$ cat src/rtl/mem_port_arbiter_pkg.sv
// Shared parameters, FSM encoding and helpers for the two-port memory arbiter.
package mem_port_arbiter_pkg;

  localparam int ADDR_BITS_DEF = 16;
  localparam int DATA_BITS_DEF = 8;
  localparam int ROM_SIZE_DEF  = 1024;

  localparam logic [7:0] VIOL_MAX = 8'hFF;

  typedef enum logic [1:0] {
    ST_IDLE   = 2'd0,
    ST_ACCESS = 2'd1,
    ST_RESP   = 2'd2
  } state_t;

  function automatic logic [7:0] sat_inc(input logic [7:0] value);
    return (value == VIOL_MAX) ? value : value + 8'd1;
  endfunction

endpackage

$ cat src/rtl/rr_arb2.sv
// Two-input round-robin grant: the port not granted last wins a tie; port 0
// is favoured after reset.
module rr_arb2 (
  input  logic clk,
  input  logic reset,
  input  logic req0,
  input  logic req1,
  input  logic take,
  output logic gnt0,
  output logic gnt1
);

  // prio = 1 means port 1 wins a tie
  logic prio;

  always_comb begin
    gnt0 = req0 && (!req1 || !prio);
    gnt1 = req1 && (!req0 || prio);
  end

  always_ff @(posedge clk) begin
    if (reset) begin
      prio <= 1'b0;
    end else if (take && (gnt0 || gnt1)) begin
      prio <= gnt0;
    end
  end

endmodule

$ cat src/rtl/mem_port_arbiter.sv
// Two requesters share one synchronous memory: round-robin arbitration,
// fixed three-cycle access (IDLE/ACCESS/RESP) and blocking of ROM writes.
module mem_port_arbiter
  import mem_port_arbiter_pkg::*;
#(
  parameter int ADDR_BITS = ADDR_BITS_DEF,
  parameter int DATA_BITS = DATA_BITS_DEF,
  parameter int ROM_SIZE  = ROM_SIZE_DEF
) (
  input  logic                 CLK,
  input  logic                 RESET,
  input  logic                 rq0_req,
  input  logic                 rq0_we,
  input  logic [ADDR_BITS-1:0] rq0_addr,
  input  logic [DATA_BITS-1:0] rq0_wdata,
  output logic                 rq0_ack,
  output logic [DATA_BITS-1:0] rq0_rdata,
  output logic                 rq0_err,
  input  logic                 rq1_req,
  input  logic                 rq1_we,
  input  logic [ADDR_BITS-1:0] rq1_addr,
  input  logic [DATA_BITS-1:0] rq1_wdata,
  output logic                 rq1_ack,
  output logic [DATA_BITS-1:0] rq1_rdata,
  output logic                 rq1_err,
  output logic                 mem_cs,
  output logic                 mem_we,
  output logic [ADDR_BITS-1:0] mem_addr,
  output logic [DATA_BITS-1:0] mem_wdata,
  input  logic [DATA_BITS-1:0] mem_rdata,
  output logic [7:0]           viol_cnt
);

  // Handshake: a requester raises req with we/addr/wdata stable and holds it
  // until a one-cycle ack; rdata/err are meaningful only in that ack cycle.
  // The requester drops or renews req on the edge after ack.

  localparam logic [ADDR_BITS:0] ROM_LIMIT = (ADDR_BITS+1)'(ROM_SIZE);

  state_t                 state;
  state_t                 state_next;
  logic                   gnt0;
  logic                   gnt1;
  logic                   take;
  logic                   lat_port;
  logic                   lat_we;
  logic [ADDR_BITS-1:0]   lat_addr;
  logic [DATA_BITS-1:0]   lat_wdata;
  logic                   blocked;
  logic [7:0]             viol_q;

  assign take = (state == ST_IDLE);

  rr_arb2 u_rr_arb2 (
    .clk   (CLK),
    .reset (RESET),
    .req0  (rq0_req),
    .req1  (rq1_req),
    .take  (take),
    .gnt0  (gnt0),
    .gnt1  (gnt1)
  );

  assign blocked   = lat_we && ({1'b0, lat_addr} < ROM_LIMIT);
  assign mem_addr  = lat_addr;
  assign mem_wdata = lat_wdata;
  assign viol_cnt  = viol_q;

  always_ff @(posedge CLK) begin
    if (RESET) begin
      state <= ST_IDLE;
    end else begin
      state <= state_next;
    end
  end

  always_comb begin
    state_next = state;
    mem_cs     = 1'b0;
    mem_we     = 1'b0;
    rq0_ack    = 1'b0;
    rq0_err    = 1'b0;
    rq0_rdata  = '0;
    rq1_ack    = 1'b0;
    rq1_err    = 1'b0;
    rq1_rdata  = '0;
    case (state)
      ST_IDLE: begin
        if (gnt0 || gnt1) begin
          state_next = ST_ACCESS;
        end
      end
      ST_ACCESS: begin
        // A blocked ROM write never reaches the memory.
        mem_cs     = !blocked;
        mem_we     = lat_we && !blocked;
        state_next = ST_RESP;
      end
      ST_RESP: begin
        state_next = ST_IDLE;
        if (lat_port) begin
          rq1_ack   = 1'b1;
          rq1_err   = blocked;
          rq1_rdata = lat_we ? '0 : mem_rdata;
        end else begin
          rq0_ack   = 1'b1;
          rq0_err   = blocked;
          rq0_rdata = lat_we ? '0 : mem_rdata;
        end
      end
      default: begin
        state_next = ST_IDLE;
      end
    endcase
  end

  always_ff @(posedge CLK) begin
    if (RESET) begin
      lat_port  <= 1'b0;
      lat_we    <= 1'b0;
      lat_addr  <= '0;
      lat_wdata <= '0;
      viol_q    <= 8'd0;
    end else begin
      if (state == ST_IDLE && (gnt0 || gnt1)) begin
        lat_port  <= gnt1;
        lat_we    <= gnt1 ? rq1_we    : rq0_we;
        lat_addr  <= gnt1 ? rq1_addr  : rq0_addr;
        lat_wdata <= gnt1 ? rq1_wdata : rq0_wdata;
      end
      if (state == ST_ACCESS && blocked) begin
        viol_q <= sat_inc(viol_q);
      end
    end
  end

endmodule

$ cat config.mk
export PLATFORM = ihp-sg13g2
export DESIGN_NAME = mem_port_arbiter
export DESIGN_NICKNAME = d
export VERILOG_FILES = /design/src/rtl/mem_port_arbiter_pkg.sv /design/src/rtl/rr_arb2.sv /design/src/rtl/mem_port_arbiter.sv
export SDC_FILE = /design/constraint.sdc
export NUM_CORES = 1
export LEC_CHECK = 0
export BUFFER_PORTS_ARGS = -buffer_cell sg13g2_buf_2
export CAP_MARGIN = 25
export CORE_ASPECT_RATIO = 1.2
export CORE_MARGIN = 20
export CORE_UTILIZATION = 45
export DETAILED_ROUTE_END_ITERATION = 6
export PLACE_DENSITY = 0.76
export RECOVER_POWER = 100
export SYNTH_ARGS = -nofsm -noshare
export SYNTH_HDL_FRONTEND = slang
export SYNTH_SLANG_ARGS = --single-unit
$ cat constraint.sdc
create_clock -name CLK -period 3.1 [get_ports CLK]
set_input_delay 0.93 -clock CLK [delete_from_list [all_inputs] [get_ports CLK]]
set_output_delay 0.93 -clock CLK [all_outputs]
set_load 0.1 [all_outputs]
# Word-level counts from Yosys, hierarchy flattened

Index checks and enable logic that the tools add are counted.

Register bits after elaboration: 37
Bits of input ports: 62
Output and inout port bits: 54
Word-level logic and storage cells: 49

Add/subtract/negate cells: 1
Magnitude comparators: 1
Eq/ne operators: 4
Mux-type cells: 20
Bitwise logic cells: 1
Reduce and logical (&&, ||, !) cells: 15

Operators with widths:

| cell                                                                            | count |
|---|---|
| 8-bit two-way mux                                                               | 6 |
| 16-bit by 11-bit less-than comparator with 1-bit output (second input constant) | 1 |
| 16-bit two-way mux                                                              | 1 |
| 1-bit two-way mux                                                               | 11 |
| 8-bit by 1-bit adder with 8-bit output (second input constant)                  | 1 |
| 8-bit equality test (second input constant)                                     | 1 |
| 1-bit logical AND                                                               | 6 |
| 1-bit zero test                                                                 | 4 |
| 2-bit one-hot mux with 2 select lines                                           | 1 |
| 1-bit logical OR                                                                | 3 |
| 2-bit by 1-bit equality test with 1-bit output (second input constant)          | 1 |
| 2-bit equality test (second input constant)                                     | 1 |
| 2-bit zero test                                                                 | 1 |
| 2-bit two-way mux                                                               | 1 |
| 2-bit inequality test (second input constant)                                   | 1 |
| 2-bit AND reduction                                                             | 1 |
| 1-bit inverter                                                                  | 1 |

# Logic depth before layout (Yosys ltp)

Depth after elaboration: 6
Mapped depth: 7
Mapped depth without buffers: 4

# Modules after synthesis

From an unflattened synthesis, not the netlist that was laid out.

Cells, all modules: 248
Area total of the unflattened synthesis: 3,877.3 µm²

Modules (own cells, without submodules):

| module           | instances | cells each | area each (µm²) | seq. area each (µm²) |
|---|---|---|---|---|
| mem_port_arbiter | 1         | 238        | 3,752.1         | 1,763.6 |
| rr_arb2          | 1         | 10         | 125.2           | 49.0 |

# Worst setup path after synthesis

OpenSTA, ideal clock, no wires.

Path kind: register to output
Start: register lat_addr[10] (netlist: mem_addr[10])
End: output mem_we
Arrival: 1,868 ps
Data required time: 2,170 ps
Setup slack: 302 ps
Stages on the path, launching flop included: 5
Buffers on the path: 0
Path through: dfrbpq_1 > nor3_2 > and3_1 > nor2_1 > and2_1

Word-level cells in the longest chain between the ends: 5

Ends and longest elaborated chain:

| item                                                    | line                    | text |
|---|---|---|
| start: declaration                                      | mem_port_arbiter.sv:47  | `logic [ADDR_BITS-1:0] lat_addr;` |
| start signal: assignment                                | mem_port_arbiter.sv:128 | `lat_addr <= gnt1 ? rq1_addr : rq0_addr;` |
| 16-bit by 11-bit less-than comparator with 1-bit output | mem_port_arbiter.sv:64  | `assign blocked = lat_we && ({1'b0, lat_addr} < ROM_LIMIT);` |
| 1-bit logical AND                                       | mem_port_arbiter.sv:64  |  |
| 1-bit zero test                                         | mem_port_arbiter.sv:96  | `mem_we = lat_we && !blocked;` |
| 1-bit logical AND                                       | mem_port_arbiter.sv:96  |  |
| 1-bit two-way mux                                       | mem_port_arbiter.sv:87  | `case (state)` |
| end: declaration                                        | mem_port_arbiter.sv:27  | `output logic mem_we,` |

No other way between the ends.

# Worst setup path after layout

Start: input mem_rdata[6]
End: output rq0_rdata[6]

Word-level cells in the longest chain between the ends: 3

Ends and longest elaborated chain:

| item               | line                    | text |
|---|---|---|
| start: declaration | mem_port_arbiter.sv:30  | `input logic [DATA_BITS-1:0] mem_rdata,` |
| 8-bit two-way mux  | mem_port_arbiter.sv:108 | `rq0_rdata = lat_we ? '0 : mem_rdata;` |
| 8-bit two-way mux  | mem_port_arbiter.sv:101 | `if (lat_port) begin` |
| 8-bit two-way mux  | mem_port_arbiter.sv:87  |  |
| end: declaration   | mem_port_arbiter.sv:17  | `output logic [DATA_BITS-1:0] rq0_rdata,` |

No other way between the ends.

==> flow_summary.yaml <==
run_status:
  status: "complete, no violations"
sta:
  worst_clock_skew_ns: 0.00326
  fin_hold_ws_ns: 0.313
  max_slew.worst_pin.slew_ns: 0.447
  timing.final.crit_period_ns: 2.43
  final_setup_violation_count: 0
  drv_fanout: 0
  rsz_0062_raised_after_global_routing: "no"
  timing.fmax_mhz: 411
  post-route-worst-setup-slack_ns: 0.668
  timing.setup.tns_ns: 0
  hold_viol: 0
  timing.final.max_slew_violations: 0
  maxSlewHeadroom_pct: 82.2
  min_period_over_period_pct: 78.5
worst_setup_path:
  crit_path_start_kind: "primary input"
  required_ns: 2.17
  cp.buffers_inverters: 2
  max_stage_delay_ns: 0.36
  path_cells: "buf_2 > nand2b_1 > nor2_1 > buf_1"
  path_max_fanout: 2
  ff2ff_setup_slack_ns: 1.79
  cp_slowest_cell: "buf_1"
  ff2ff_path_depth: 7
  critPathArrivalTime_ns: 1.50
  regToRegEndpoint: "mem_addr[6]"
  cp_top_family: "buffers and inverters"
  path_class: "primary input to output pin"
  crit-reg2reg-launch: "u_rr_arb2.prio"
  worst_setup_path_end_kind: "output pin"
grt:
  antenna_found_initial: 0
  grt_start_max_net_pins: 9
  track_usage_pct: 7.42
  first_global_vias: 2490
  grt_pass1_wl_um: 15600
  grt_overflow: 0
finish:
  area_growth_syn_to_layout_pct: 31.0
  layout.core_utilization_pct: 61.7
  final.fill_count: 540
  antenna_cells_inserted: 0
  final_area_mm2: 0.00556
  commonest_cells_after_routing_fill_and_taps_aside: "86 x buf_1, 58 x buf_2, 57 x nor3_1"
  number_of_nets_in_the_final_layout: 536
  most_common_library_cell_in_the_layout_ignoring_fill_and_taps: "buf_1"
  layout-drive-gt1-share_pct: 14.7
clock_network:
  cts_sinks: 37
  cts_hold_buf: 0
  max-clock-path-buffers: 2
  root_buffer: "buf_4"
  cts_made_buffers: 9
  post-cts-setup-buffers: 0
  cts.reportedPaths.clkPinSlew_ns: 0.04
  clock_tree_from_tritoncts: "built"
  cts-resized-gates: 0
  h-tree-depth: 3
  clk-insertion-delay-late_ns: 0.22
place:
  preCtsSetupSlack_ns: 0.796
  port_buffers: 115
  gp_congestion: 0.599
  detailedPlacementHpwl_um: 8710
  dpl-instance-area_mm2: 0.00552
die:
  die_height_um: 146
  floorplan.initialDensity_pct: 47.1
  die-width_um: 129
  coreArea_mm2: 0.00901
  die-area_mm2: 0.0188
  num_tap_cells: 0
  placementRows: 27
  floorplan.io_pins: 116
synth:
  ys_top_cells_by_area: "dfrbpq_1 43%, nor3_1 12%, nor2_1 8.7%"
  yosysTopAreaCellShare_pct: 42.7
  synth.cell_area_mm2: 0.00425
  synth-seq-area-share_pct: 42.7
  synthesis.yosys.warnings: 1
  synth_xor_area_share_pct: 0
  synthesis.instances: 309
  syn_avg_cell_area_um2: 13.7
  synthMuxAreaShare_pct: 1.28
  synthDistinctLibCells: 26
  synth_comb_area_leader: "simple AND/OR/NAND/NOR gates"
  synth_largest_area_cell: "dfrbpq_1"
  area_fraction_in_compound_gates_after_synthesis_pct: 7.26
  synth_simple_gate_area_share_pct: 39.4
  yosys_register_bits: 37
worst_hold_path:
  whs_path_depth: 2
  worstHoldStart: "mem_addr[9]"
  hold_end: "mem_addr[9]"
  hp-class: "register to register"
power:
  power.density_cell_area_mw_per_mm2: 224
  p_seq_share_pct: 57.0
  clock_power_share_pct: 17.5
  irDropWorstVdd_uv: 2450
  power.combinational.fraction_pct: 25.5
  p_int_mw: 0.885
  switching_part_of_the_total_pct: 29.0
  p_leak_nw: 231
  power.net_switching_mw: 0.361
route:
  residual_antenna_violating_net_count_after_detailed_routing: 0
  drt-initial-drc-count: 99
  post_drt_wl_per_cell_um: 21.4
  vias: 2473
  detail_route.wirelength_um: 10200
  metal2_routed_length_um: 5210
  route.detailed.vias_per_inst: 5.21
  metal4_length_um: 126
  wl_metal3_um: 4820
  drcViolationCount: 0
  detail_route.first_pass.iterations: 4
  routed.top_layer: "Metal4"
flow_run:
  maxCapViolCount: 0
final cells by class:
class | count | area [um2] | area share (%)
tie | 37 | 269 | 4.83
clock buffer | 9 | 131 | 2.35
sequential | 37 | 1810 | 32.6
multi-input combinational | 217 | 2030 | 36.5
inverter | 28 | 152 | 2.74
clock inverter | 3 | 16.3 | 0.294
timing repair buffer | 144 | 1150 | 20.7
worst register-to-register path: stages (launching register included):
cell and delay, ns:
dfrbpq_1 0.18, nand2b_1 0.14, buf_1 0.19, buf_1 0.18, buf_1 0.18, and3_1 0.15
nor3_1 0.04, nor3_1 0.09
cells in the mapped netlist:
library cell and number:
and4_1 4, and3_1 27, buf_4 3, or3_1 1
nor3_2 1, nand2_1 7, nor3_1 56, tiehi 1
buf_8 1, nand3b_1 1, nor2b_2 1, mux2_1 3
nand4_1 2, a21oi_1 33, dfrbpq_1 37, nor2_2 2
buf_1 17, nor2b_1 7, inv_1 28, buf_2 5
nand2b_1 12, and2_1 1, nand3_1 6, nor4_1 1
o21ai_1 1, nor2_1 51
layer usage:
layer | vias to the layer above | global-route usage (%)
Metal5 | - | 0
Metal4 | 0 | 0
Metal3 | 40 | 12.4
Metal2 | 1083 | 17.9
Metal1 | 1350 | -
worst max path at each step:
stage / start / to / depth (start not counted)
2_1_floorplan: mem_addr[10] / mem_we / 4
3_3_place_gp: mem_rdata[4] / rq0_rdata[4] / 4
3_5_place_dp: mem_rdata[6] / rq0_rdata[6] / 4
4_1_cts: mem_rdata[6] / rq0_rdata[6] / 4
5_1_grt: mem_rdata[6] / rq0_rdata[6] / 4
6_report: mem_rdata[6] / rq0_rdata[6] / 4
flip-flops by register name, summed over array words and instances, names as in the netlist:
| register | flops |
|---|---|
| mem_addr | 16 |
| state | 2 |
| lat_we | 1 |
| mem_wdata | 8 |
| lat_port | 1 |
| u_rr_arb2.prio | 1 |
| viol_cnt | 8 |
kinds of logic (layout without fill, tap and decap cells):
| family | count (synthesis) | in the layout |
|---|---|---|
| simple gates | 180 | 180 |
| buf+inv | 54 | 184 |
| flops | 37 | 37 |
| compound gates | 34 | 34 |
| mux | 3 | 3 |
| other cells | 1 | 37 |
power groups by stage:
stage / clock (mW) / combinational (mW) / sequential (mW)
final: 0.218 / 0.318 / 0.710
after global routing: 0.243 / 0.343 / 0.714
after CTS: 0.224 / 0.329 / 0.712
after detailed placement: 0 / 0.328 / 0.719
after global placement: 0 / 0.324 / 0.718
after floorplan: 0 / 0.132 / 0.833
metrics by stage:
step                      std cells  power, mW
final                           475       1.25
after global routing            475       1.30
after CTS                       475       1.26
after detailed placement        463       1.05
after global placement          463       1.04
after floorplan                 345      0.965
Power figures use the tool's default switching activity.
